==> src/rtl/shifter_right_seq.sv <==
`default_nettype none
// ============================================================================
// Module   : shifter_right_seq
// Purpose  : Multi-cycle 32-bit logical right shifter, one log-stage per cycle.
// Revision : 1.0  initial release
// ============================================================================
module shifter_right_seq #(
  parameter logic [5:0] SRL    = 6'b000010,
  parameter int         STAGES = 5
) (
  input  logic        clk,
  input  logic        reset,
  input  logic        start,
  input  logic [31:0] dataA,
  input  logic [31:0] dataB,
  input  logic [5:0]  Signal,
  output logic        busy,
  output logic        done,
  output logic [31:0] dataOut
);

  typedef enum logic [1:0] {
    IDLE  = 2'd0,
    SHIFT = 2'd1,
    DONE  = 2'd2
  } state_t;

  state_t      state;
  state_t      state_nxt;
  logic [2:0]  stage;
  logic [4:0]  amount;
  logic [31:0] work;
  logic [31:0] work_shifted;
  logic        op_valid;
  logic        last_stage;

  assign op_valid   = (Signal == SRL) && (dataB[31:5] == 27'd0);
  assign last_stage = (stage == 3'(STAGES - 1));

  // Stage k applies a 2^k shift only when bit k of the captured amount is set.
  always_comb begin
    work_shifted = work;
    case (stage)
      3'd0: if (amount[0]) work_shifted = work >> 1;
      3'd1: if (amount[1]) work_shifted = work >> 2;
      3'd2: if (amount[2]) work_shifted = work >> 4;
      3'd3: if (amount[3]) work_shifted = work >> 8;
      3'd4: if (amount[4]) work_shifted = work >> 16;
      default: work_shifted = work;
    endcase
  end

  always_comb begin
    state_nxt = state;
    case (state)
      IDLE:    if (start) state_nxt = op_valid ? SHIFT : DONE;
      SHIFT:   if (last_stage) state_nxt = DONE;
      DONE:    state_nxt = IDLE;
      default: state_nxt = IDLE;
    endcase
  end

  always_ff @(posedge clk) begin
    if (reset) begin
      state   <= IDLE;
      stage   <= 3'd0;
      amount  <= 5'd0;
      work    <= 32'h0;
      dataOut <= 32'h0;
    end else begin
      state <= state_nxt;
      case (state)
        IDLE: begin
          if (start) begin
            amount <= dataB[4:0];
            stage  <= 3'd0;
            if (op_valid) work    <= dataA;
            else          dataOut <= 32'h0;
          end
        end
        SHIFT: begin
          work  <= work_shifted;
          stage <= stage + 3'd1;
          // Final stage result goes straight to the output register.
          if (last_stage) dataOut <= work_shifted;
        end
        default: ;
      endcase
    end
  end

  assign busy = (state != IDLE);
  assign done = (state == DONE);

endmodule
`default_nettype wire

==> config.mk <==
export PLATFORM = ihp-sg13g2
export DESIGN_NAME = shifter_right_seq
export DESIGN_NICKNAME = d
export VERILOG_FILES = /design/src/rtl/shifter_right_seq.sv
export SDC_FILE = /design/constraint.sdc
export NUM_CORES = 1
export LEC_CHECK = 0
export BUFFER_PORTS_ARGS = -buffer_cell sg13g2_buf_2
export CAP_MARGIN = 10
export CELL_PAD_IN_SITES_DETAIL_PLACEMENT = 0
export CELL_PAD_IN_SITES_GLOBAL_PLACEMENT = 1
export CORE_UTILIZATION = 40
export CTS_CLUSTER_DIAMETER = 40
export DETAILED_ROUTE_END_ITERATION = 12
export PLACE_DENSITY_LB_ADDON = 0.08
export SLEW_MARGIN = 20
export SYNTH_ARGS = -nofsm -noshare
export SYNTH_HDL_FRONTEND = slang
export SYNTH_SLANG_ARGS = --single-unit
==> constraint.sdc <==
create_clock -name clk -period 1.5 [get_ports clk]
set_clock_uncertainty 0.05 [all_clocks]
set_input_delay 0.3 -clock clk [delete_from_list [all_inputs] [get_ports clk]]
set_output_delay 0.3 -clock clk [all_outputs]
set_load 0.03 [all_outputs]
* Yosys cells after proc, flatten, opt, wreduce, memory -nomap -nowiden *
Index checks and enable logic that the tools add are counted.

word-level totals
  logic and storage cells = 47
  output and inout port bits = 34
  register bits after elaboration = 74

operators by class
  reductions and logical operators = 11
  equality and inequality tests = 11
  mux-type cells = 19
  add/subtract/negate cells = 1

operator list
  cell                                                                    count
  32-bit two-way mux                                                      10
  32-bit one-hot mux with 5 select lines                                  1
  32-bit one-hot mux with 2 select lines                                  2
  27-bit zero test                                                        1
  2-bit inequality test (second input constant)                           4
  3-bit by 2-bit equality test with 1-bit output (second input constant)  2
  6-bit by 2-bit equality test with 1-bit output (second input constant)  1
  2-bit two-way mux                                                       3
  3-bit one-hot mux with 2 select lines                                   1
  2-bit AND reduction                                                     3
  2-bit one-hot mux with 2 select lines                                   1
  4-bit AND reduction                                                     1
  2-bit nonzero test                                                      2
  3-bit by 1-bit adder with 3-bit output (second input constant)          1
  3-bit by 1-bit equality test with 1-bit output (second input constant)  1
  3-bit equality test (second input constant)                             1
  3-bit zero test                                                         1
  3-bit two-way mux                                                       1
  3-bit AND reduction                                                     1
  2-bit by 1-bit equality test with 1-bit output (second input constant)  1
  2-bit equality test (second input constant)                             1
  2-bit zero test                                                         1
  1-bit logical AND                                                       1

* Logic depth before layout (Yosys ltp) *
Gate-level depths: netlist of the first run.

  word-level depth = 5
  depth in mapped cells = 10
  mapped depth without buffers = 6

* Worst setup path before layout of the first run *
No wires, ideal clock.

  kind = in2reg
  start = input dataB[6]
  end = register work[13]
  setup slack = 0.078 ns
  setup time = 0.127 ns
  arrival = 1.245 ns
  stages = 8
  cell sequence = nor4_2 nand4_1 nor4_2 a21oi_2 buf_8 buf_16 or3_1 o21ai_1

on the way
  cells in the longest elaborated chain, start to end = 4

RTL lines
  what                             RTL line  RTL
  from (decl)                      15        input logic [31:0] dataB,
  27-bit zero test                 37        assign op_valid = (Signal == SRL) && (dataB[31:5] == 27'd0);
  1-bit logical AND                37
  2-bit inequality test (no line)  n/a
  3-bit AND reduction (no line)    n/a
  to (signal assigned)             77        if (op_valid) work <= dataA;
  to (signal assigned)             82        work <= work_shifted;
  to (decl)                        32        logic [31:0] work;

Every way passes these cells.
A chain may end at the register's enable or synchronous reset.

* Worst setup path in the final report of the first run *
  start = register stage[0]
  end = register work[23]

on the way
  cells in the longest elaborated chain, start to end = 3
  elaborated cells between the ends (all ways) = 7

RTL lines
  what                                         RTL line  RTL
  from (decl)                                  30        logic [2:0] stage;
  from (signal assigned)                       83        stage <= stage + 3'd1;
  3-bit equality test (tied with other cells)  43        case (stage)
  32-bit one-hot mux with 5 select lines (*)   43
  32-bit one-hot mux with 2 select lines (*)   72        case (state)

Every way passes the cells marked *; elsewhere a longest branch is shown, timed or not.

==> reports/results.txt, run 1 <==
Vias in the first global route = 5,891
Total gr overflow = 0
CTS tree = done
Worst r2r src = stage[0]$_SDFFE_PP0P_
R2r setup slk = 50 ps
WL Metal2 = 13,900 um
First-pass GRT wire length = 40,000 um
P&R area growth vs syn = 30.3%
Area of the multi-input gates = 5080 sq um
Max-Cap Viols = 0
Switching Fraction = 16.2%
Cell variety after synth = 33
Max-fanout violation count = 1
Share of layout cells above drive strength 1 = 22.0%
Hold_sp = dataB[3]
Clk sinks = 74
Largest net degree at the start of global routing = 17
Routability cong. = 0.564
WP data arrival = 1570 ps
WHS Path Cells = 3
Antenna diodes = 0
Lkg Pwr = 741 nW
Nature of the critical path startpoint = register
Initial Util = 41.4%
Sw Pwr = 0.860 mW
WL Metal4 = 899 um
Mapped Avg Cell Area = 14.8 sq um
Count leader, synth = dfrbpq_1
Routed vias = 5,720
DIE WIDTH = 191 um
Placed instance count = 900
# rows = 40
Top area cells in the synthesized netlist = dfrbpq_1, o21ai_1, nand2_1
Crit end category = register
Reg power frac = 50.8%
Clk Latency, worst-skew pair = 310 ps
Wire per inst = 27.5 um
Die height = 191 um
WS Path Type = register to register
Worst hold path type = input pin to register
Seq cells post-synth = 74
PwrDens = 418 nW/um^2
Logic pwr share = 5.6%
Core area = 23,500 sq um
Hold EP = amount[3]$_SDFFE_PP0P_
Outcome = finished, violations left
Register area share after synthesis = 37.3%
Vias/cell = 6.09
H-tree Lvls = 4
Setup violations, final = 0
Starting DRT DRC Count = 330
Drt first pass iters = 4
Mapped Cells = 659
FF-to-FF path depth = 9
Max Slew Vio Count = 0
Wire length on Metal3 = 11,100 um
Final Hold Viols = 0
Synth warn = 1
Worst vdd ir = 0.00922 V
Period utilization = 96.8%
Clock power share = 43.6%
Overall Global Routing Usage = 9.59%
Root buffer cell = buf_8
Required @ worst endpoint = 1620 ps
IO buf count = 106
Number of fill cells = 1,413
Ys flop type = dfrbpq_1
Initial antenna violation count = 0
Most common library cells after synthesis = dfrbpq_1, nand2_1, o21ai_1, nand3_1, buf_1
RR Endpoint = work[23]$_SDFFE_PP0P_
Slew HR = 90.6%
Layout Cells excl Fill = 940
Top-area cell type share of the netlist area = 37.3%
Max clock buf depth = 2
Post-route minimum period = 1450 ps
Tot Pwr = 5.29 mW
Clock transition at path regs = 30 ps
Crit-path max FO = 7
Mapped cell area = 9720 sq um
RSZ-0062 raised after global routing = yes
DRC = 0
Cts bufs inserted = 17
Top routing layer used = Metal4
Final HPWL DP = 20,400 um
Tapcell Cnt = 0
Die area = 36,400 sq um
Remaining antenna violation count after routing = 0
Critical Path Start = stage[0]$_SDFFE_PP0P_
Cell Int Power = 4.43 mW
Final layout net count = 1,009
Tightest Pin Transition = 234 ps
Failing checks = fanout limit
Cell taking the most area after synthesis = dfrbpq_1
Top Ports = 107
Util after Layout = 53.9%
Post-Route WL = 25,900 um
FMAX = 0.689 GHz
Reg area = 3630 sq um
==> cell type report <==
| type | instances | area share, % |
|---|---|---|
| Clock buffer | 17 | 5.92 |
| Multi-Input combinational cell | 490 | 40.1 |
| Timing Repair Buffer | 260 | 20.0 |
| Clock inverter | 6 | 0.258 |
| Inverter | 19 | 0.817 |
| Tie cell | 74 | 4.24 |
| Sequential cell | 74 | 28.7 |
==> cells by family after synthesis <==
group | count (synthesis) | share of synthesized area, %
AOI/OAI and AO/OA | 186 | 20.6
buffers and inverters | 94 | 10.7
DFF | 74 | 37.3
and+or+nand+nor | 304 | 31.3
other | 1 | 0.0747
==> critical path: stages, from the launching register on <==
cell and delay (ps):
dfrbpq_2 220, buf_1 90, nor2b_2 40, buf_1 80
buf_1 100, buf_2 130, nand3_1 60, nand4_1 220
a221oi_1 220, a221oi_1 110
==> per-layer routing <==
layer | vias up | GRT usage [%]
Metal3 | 165 | 14.8
Metal1 | 2922 | -
Metal4 | 0 | 0.110
Metal5 | - | 0
Metal2 | 2633 | 24.5
==> power by group through the flow <==
stage                     logic, mW  registers (mW)  clock network, mW
final                         0.297            2.69               2.31
after global routing          0.326            2.69               2.45
after CTS                     0.277            2.69               2.36
after detailed placement      0.273            2.71                  0
after global placement        0.270            2.71                  0
after floorplan               0.166            2.71                  0
==> what timing repair did <==
item | 4_1_cts | 5_1_grt
setup endpoints to repair | 32 | 54
gates resized for setup | 3 | 35
hold buffers | 0 | 0
pin swaps | 3 | 17
setup buffers | 2 | 15
==> state kept, by name, summed over array words and instances, names as in the netlist <==
name,cells
work,32
stage,3
dataOut,32
amount,5
state,2
==> worst max-delay path by stage <==
| stage | end | depth (start not counted) |
|---|---|---|
| after floorplan | work[13]$_SDFFE_PP0P_ | 8 |
| after global placement | work[21]$_SDFFE_PP0P_ | 10 |
| after detailed placement | work[0]$_SDFFE_PP0P_ | 11 |
| after CTS | dataOut[15]$_SDFFE_PP0P_ | 10 |
| after global routing | dataOut[15]$_SDFFE_PP0P_ | 10 |
| final | work[23]$_SDFFE_PP0P_ | 9 |
==> stage by stage <==
step / hold slack (ps) / setup slack (ps) / instance area [sq um] / TNS (ps)
after global placement: 233 / -76.9 / 11600 / -2850
after detailed placement: 236 / -230 / 11600 / -6830
after CTS: 97.1 / -13.4 / 12400 / -19.6
after floorplan: 225 / 78.5 / 10300 / 0
after global routing: 96.2 / -22.8 / 12700 / -51.8
final: 119 / 47.7 / 12700 / 0
==> cells in the final DEF, fill, tap and decap left out, types with 2 or more instances in the layout <==
cell type    n
nor2_2       2
dfrbpq_2     3
nand3b_1    35
or3_1       18
and3_1      31
nor2_1      34
buf_2      137
inv_1       25
a221oi_1    31
and4_1       3
a22oi_1     35
tiehi       74
o21ai_1     66
and2_2       3
nand3_1     47
a21oi_1     28
buf_8       20
dfrbpq_1    71
buf_4        7
nor4_1       2
nand2b_1    15
and2_1       3
nand2_1     70
a21oi_2      4
or2_1        8
nor2b_2      2
nor4_2       9
a21o_1      22
nor3_1       2
buf_16      17
buf_1       96
nand4_1     10
nor2b_1      7
No activity file was read; power rests on OpenSTA's default activity.
==> run 2, diff against run 1 <==
--- a/config.mk
+++ b/config.mk
@@ -5,13 +5,15 @@
 export SDC_FILE = /design/constraint.sdc
 export NUM_CORES = 1
 export LEC_CHECK = 0
+export ABC_CLOCK_PERIOD_IN_PS = 1500
 export BUFFER_PORTS_ARGS = -buffer_cell sg13g2_buf_2
 export CAP_MARGIN = 10
 export CELL_PAD_IN_SITES_DETAIL_PLACEMENT = 0
 export CELL_PAD_IN_SITES_GLOBAL_PLACEMENT = 1
-export CORE_UTILIZATION = 40
+export CORE_UTILIZATION = 45
 export CTS_CLUSTER_DIAMETER = 40
 export DETAILED_ROUTE_END_ITERATION = 12
+export GPL_TIMING_DRIVEN = 1
 export PLACE_DENSITY_LB_ADDON = 0.08
 export SLEW_MARGIN = 20
 export SYNTH_ARGS = -nofsm -noshare
==> reports/results.txt, run 2 (same netlist as run 1, synthesis figures left out) <==
Outcome = finished, violations left
Failing checks = fanout limit
Final Hold Viols = 0
Commonest non-fill, non-tap cell in the layout = buf_2
PwrDens = 431 nW/um^2
Initial antenna violation count = 0
Worst r2r src = stage[1]$_SDFFE_PP0P_
Max-fanout violation count = 1
Slew HR = 88.9%
Lkg Pwr = 615 nW
Core area = 21,000 sq um
Tightest Pin Transition = 278 ps
Setup WS pre-CTS = -308 ps
Final instance area = 12,300 sq um
Initial Util = 46.2%
Clk sinks = 74
P&R area growth vs syn = 26.0%
Wire per inst = 27.0 um
Most frequent cells in the layout = buf_2, buf_1, tiehi
CTS Hold Bufs = 0
Tot Pwr = 5.28 mW
Routability cong. = 0.530
WS Path Type = register to register
Post-Route WL = 24,500 um
Vias in the first global route = 5,621
Final layout net count = 976
Share of layout cells above drive strength 1 = 20.1%
Drt first pass iters = 5
R2r setup slk = 30 ps
Nature of the critical path startpoint = register
# rows = 38
Clk Latency, worst-skew pair = 300 ps
Max clock buf depth = 2
Setup TNS = 0 ps
Final HPWL DP = 19,700 um
Post-route minimum period = 1470 ps
Final worst setup slack = 26.7 ps
DRC = 0
Period utilization = 98.2%
Largest net degree at the start of global routing = 17
Tapcell Cnt = 0
Layout Cells excl Fill = 907
Max Slew Vio Count = 0
Remaining antenna violation count after routing = 0
Setup violations, final = 0
First-pass GRT wire length = 38,200 um
Largest regs = dataOut: 32 flops, work: 32 flops, amount: 5 flops
RSZ-0062 raised after global routing = yes
Vias/cell = 6.14
Hold_sp = dataB[1]
Overall Global Routing Usage = 10.1%
Die height = 182 um
Total gr overflow = 0
DIE WIDTH = 182 um
Starting DRT DRC Count = 445
Clock transition at path regs = 30 ps
CTS tree = done
Critical Path Start = stage[1]$_SDFFE_PP0P_
Top Ports = 107
Die area = 33,100 sq um
WP data arrival = 1590 ps
Cell area after placement = 11,400 sq um
IO buf count = 106
Routed vias = 5,568
Crit-path max FO = 8
Max-Cap Viols = 0
Cts bufs inserted = 17
Antenna diodes = 0
FMAX = 0.679 GHz
Worst hold path type = input pin to register
Required @ worst endpoint = 1620 ps
Worst vdd ir = 0.0312 V
Number of fill cells = 1,191
Crit end category = register
Root buffer cell = buf_8
Placed instance count = 881
H-tree Lvls = 4
## run 2: worst max-delay path: stages (launching register included)
cell      delay (ps)
dfrbpq_2         190
buf_1             90
nor2_1           180
and2_1           170
buf_2            140
buf_1            110
a22oi_1           90
and3_1           130
and3_1            90
o21ai_1          100
## run 2: routing by layer
layer,vias up,wire length (um),global-route usage (%),share of wire (%)
Metal1,2858,-,-,-
Metal2,2497,12900,26.4,53
Metal3,211,10400,15.0,43
Metal4,2,1140,0.217,4.7
Metal5,-,3,0,0.012
## run 2: cell type report
class / instances / area, sq um / area share, %
flip-flops and latches: 74 / 3630 / 29.6
inverters: 19 / 103 / 0.844
multi-input cells: 490 / 5050 / 41.2
clock inverters: 6 / 32.7 / 0.267
repair buffers: 227 / 2150 / 17.5
tie cells: 74 / 537 / 4.38
clock buffers: 17 / 749 / 6.12
## run 2: power by group
part	switching [mW]	internal (mW)	total [mW]
combinational	0.145	0.131	0.276
sequential	0.00610	2.68	2.69
clock	0.705	1.61	2.31
## run 2: path summary, 6_finish.rpt
kind,end,cells after the start
max,work[11]$_SDFFE_PP0P_,9
min,amount[1]$_SDFFE_PP0P_,3
max reg2reg,work[11]$_SDFFE_PP0P_,9
min reg2reg,dataOut[17]$_SDFFE_PP0P_,2
## run 2: what timing repair did
action,in CTS,in global routing
setup endpoints to repair,7,42
pin swaps,0,14
gates resized for setup,3,12
setup buffers,0,3
gates cloned,0,0
## run 2: through the flow
stage	utilization (%)	hold WS, ps
floorplan	-	225
global placement	54.2	233
detailed placement	54.2	239
CTS	57.9	112
global route	58.3	94.1
finish	58.3	120
==> run 3, diff against run 2 <==
--- a/config.mk
+++ b/config.mk
@@ -10,6 +10,7 @@
 export CAP_MARGIN = 10
 export CELL_PAD_IN_SITES_DETAIL_PLACEMENT = 0
 export CELL_PAD_IN_SITES_GLOBAL_PLACEMENT = 1
+export CORE_MARGIN = 17
 export CORE_UTILIZATION = 45
 export CTS_CLUSTER_DIAMETER = 40
 export DETAILED_ROUTE_END_ITERATION = 12
==> reports/results.txt, run 3 (same netlist as run 1, synthesis figures left out) <==
Slew HR = 88.4%
Outcome = finished, violations left
Commonest non-fill, non-tap cell in the layout = buf_2
Max-fanout violation count = 1
Antenna diodes = 0
Initial antenna violation count = 0
Fin Hold WS = 121 ps
# rows = 38
Clock transition at path regs = 30 ps
Worst vdd ir = 0.00910 V
H-tree Lvls = 4
PwrDens = 426 nW/um^2
Failing checks = fanout limit
Clock power share = 43.8%
P&R area growth vs syn = 27.6%
Vias in the first global route = 5,788
DIE WIDTH = 181 um
Starting DRT DRC Count = 414
Tot Pwr = 5.28 mW
Worst hold path type = input pin to register
Top Ports = 107
Wire per inst = 26.8 um
Max Slew Vio Count = 0
Nature of the critical path startpoint = register
Crit end category = register
Remaining antenna violation count after routing = 0
Period utilization = 96.9%
Setup TNS = 0 ps
First-pass GRT wire length = 39,400 um
Initial Util = 46.2%
Post-route minimum period = 1450 ps
Routed vias = 5,713
WP data arrival = 1580 ps
DRC = 0
Most frequent cells in the layout = buf_2, buf_1, tiehi
Reg power frac = 50.9%
Total gr overflow = 0
Lkg Pwr = 601 nW
Vias/cell = 6.18
WS Path Type = register to register
Overall Global Routing Usage = 10.4%
Crit-path max FO = 8
Largest net degree at the start of global routing = 17
Core area = 21,000 sq um
Switching Fraction = 16.2%
Tapcell Cnt = 0
Die area = 32,800 sq um
Clk Latency, worst-skew pair = 300 ps
CTS tree = done
Share of layout cells above drive strength 1 = 20.7%
Drt first pass iters = 4
IO buf count = 106
Required @ worst endpoint = 1630 ps
Cts bufs inserted = 17
Tightest Pin Transition = 291 ps
Clk sinks = 74
Die height = 181 um
Largest regs = dataOut: 32 flops, work: 32 flops, amount: 5 flops
Final layout net count = 993
CTS Hold Bufs = 0
Post-Route WL = 24,800 um
Root buffer cell = buf_8
Setup violations, final = 0
Routability cong. = 0.515
Max clock buf depth = 2
Final Hold Viols = 0
FMAX = 0.688 GHz
Logic pwr share = 5.3%
Max-Cap Viols = 0
Final HPWL DP = 19,900 um
Sw Pwr = 0.854 mW
Cell Int Power = 4.42 mW
## run 3: changes by cell type in the layout (fill, tap and decap cells not counted)
cell / change
a21oi_1: -1
buf_1: +10
buf_8: +5
or2_2: -1
or2_1: +1
and2_1: -2
buf_4: -5
and2_2: +2
buf_2: +8
a21oi_2: +1
buf_16: -1
## run 3: worst paths after layout
path,from,to,slack (ps),cells after the start
max,stage[0]$_SDFFE_PP0P_,dataOut[10]$_SDFFE_PP0P_,50,10
min,dataB[4],amount[4]$_SDFFE_PP0P_,120,3
max reg2reg,stage[0]$_SDFFE_PP0P_,dataOut[10]$_SDFFE_PP0P_,50,10
min reg2reg,dataOut[21]$_SDFFE_PP0P_,dataOut[21]$_SDFFE_PP0P_,250,2
## run 3: final cells by class
class                      instances  area (sq um)
tie                               74           537
clock buffer                      17           749
clock inverter                     6          32.7
fill                            1198          8630
multi-input combinational        490          5060
sequential                        74          3630
timing repair buffer             244          2290
inverter                          19           103
## run 3: through the flow
step	setup slack [ps]	instances	utilization, %	area (sq um)
6_report	46.3	924	59.0	12400
5_1_grt	-16.7	924	59.0	12400
4_1_cts	1.81	919	58.7	12300
3_5_place_dp	-243	894	54.8	11500
3_3_place_gp	-100	893	54.8	11500
2_1_floorplan	78.5	732	-	10300
## run 3: routing by layer
| metal | routed length, um | track usage [%] | vias to the layer above |
|---|---|---|---|
| Metal4 | 1260 | 0.864 | 6 |
| Metal2 | 12700 | 26.0 | 2591 |
| Metal5 | 27 | 0 | - |
| Metal3 | 10800 | 15.9 | 216 |
| Metal1 | - | - | 2900 |
## run 3: worst max-delay path, stage by stage, from the launching register on
cell and delay (ps):
dfrbpq_2 220, buf_1 110, nor2b_2 100, nand2b_1 100
a21oi_2 110, buf_2 160, buf_2 140, o21ai_1 90
buf_1 80, a21o_1 110, o21ai_1 70
## run 3: power by group through the flow
stage	registers (mW)	clock network, mW	logic [mW]
4_1_cts	2.69	2.35	0.276
2_1_floorplan	2.71	0	0.166
3_3_place_gp	2.71	0	0.267
5_1_grt	2.69	2.44	0.309
3_5_place_dp	2.71	0	0.272
6_report	2.69	2.31	0.281
## run 3: repair_timing
action,4_1_cts,5_1_grt
setup buffers,2,5
resized for setup,3,13
pin swaps,1,7
setup endpoints to repair,18,43
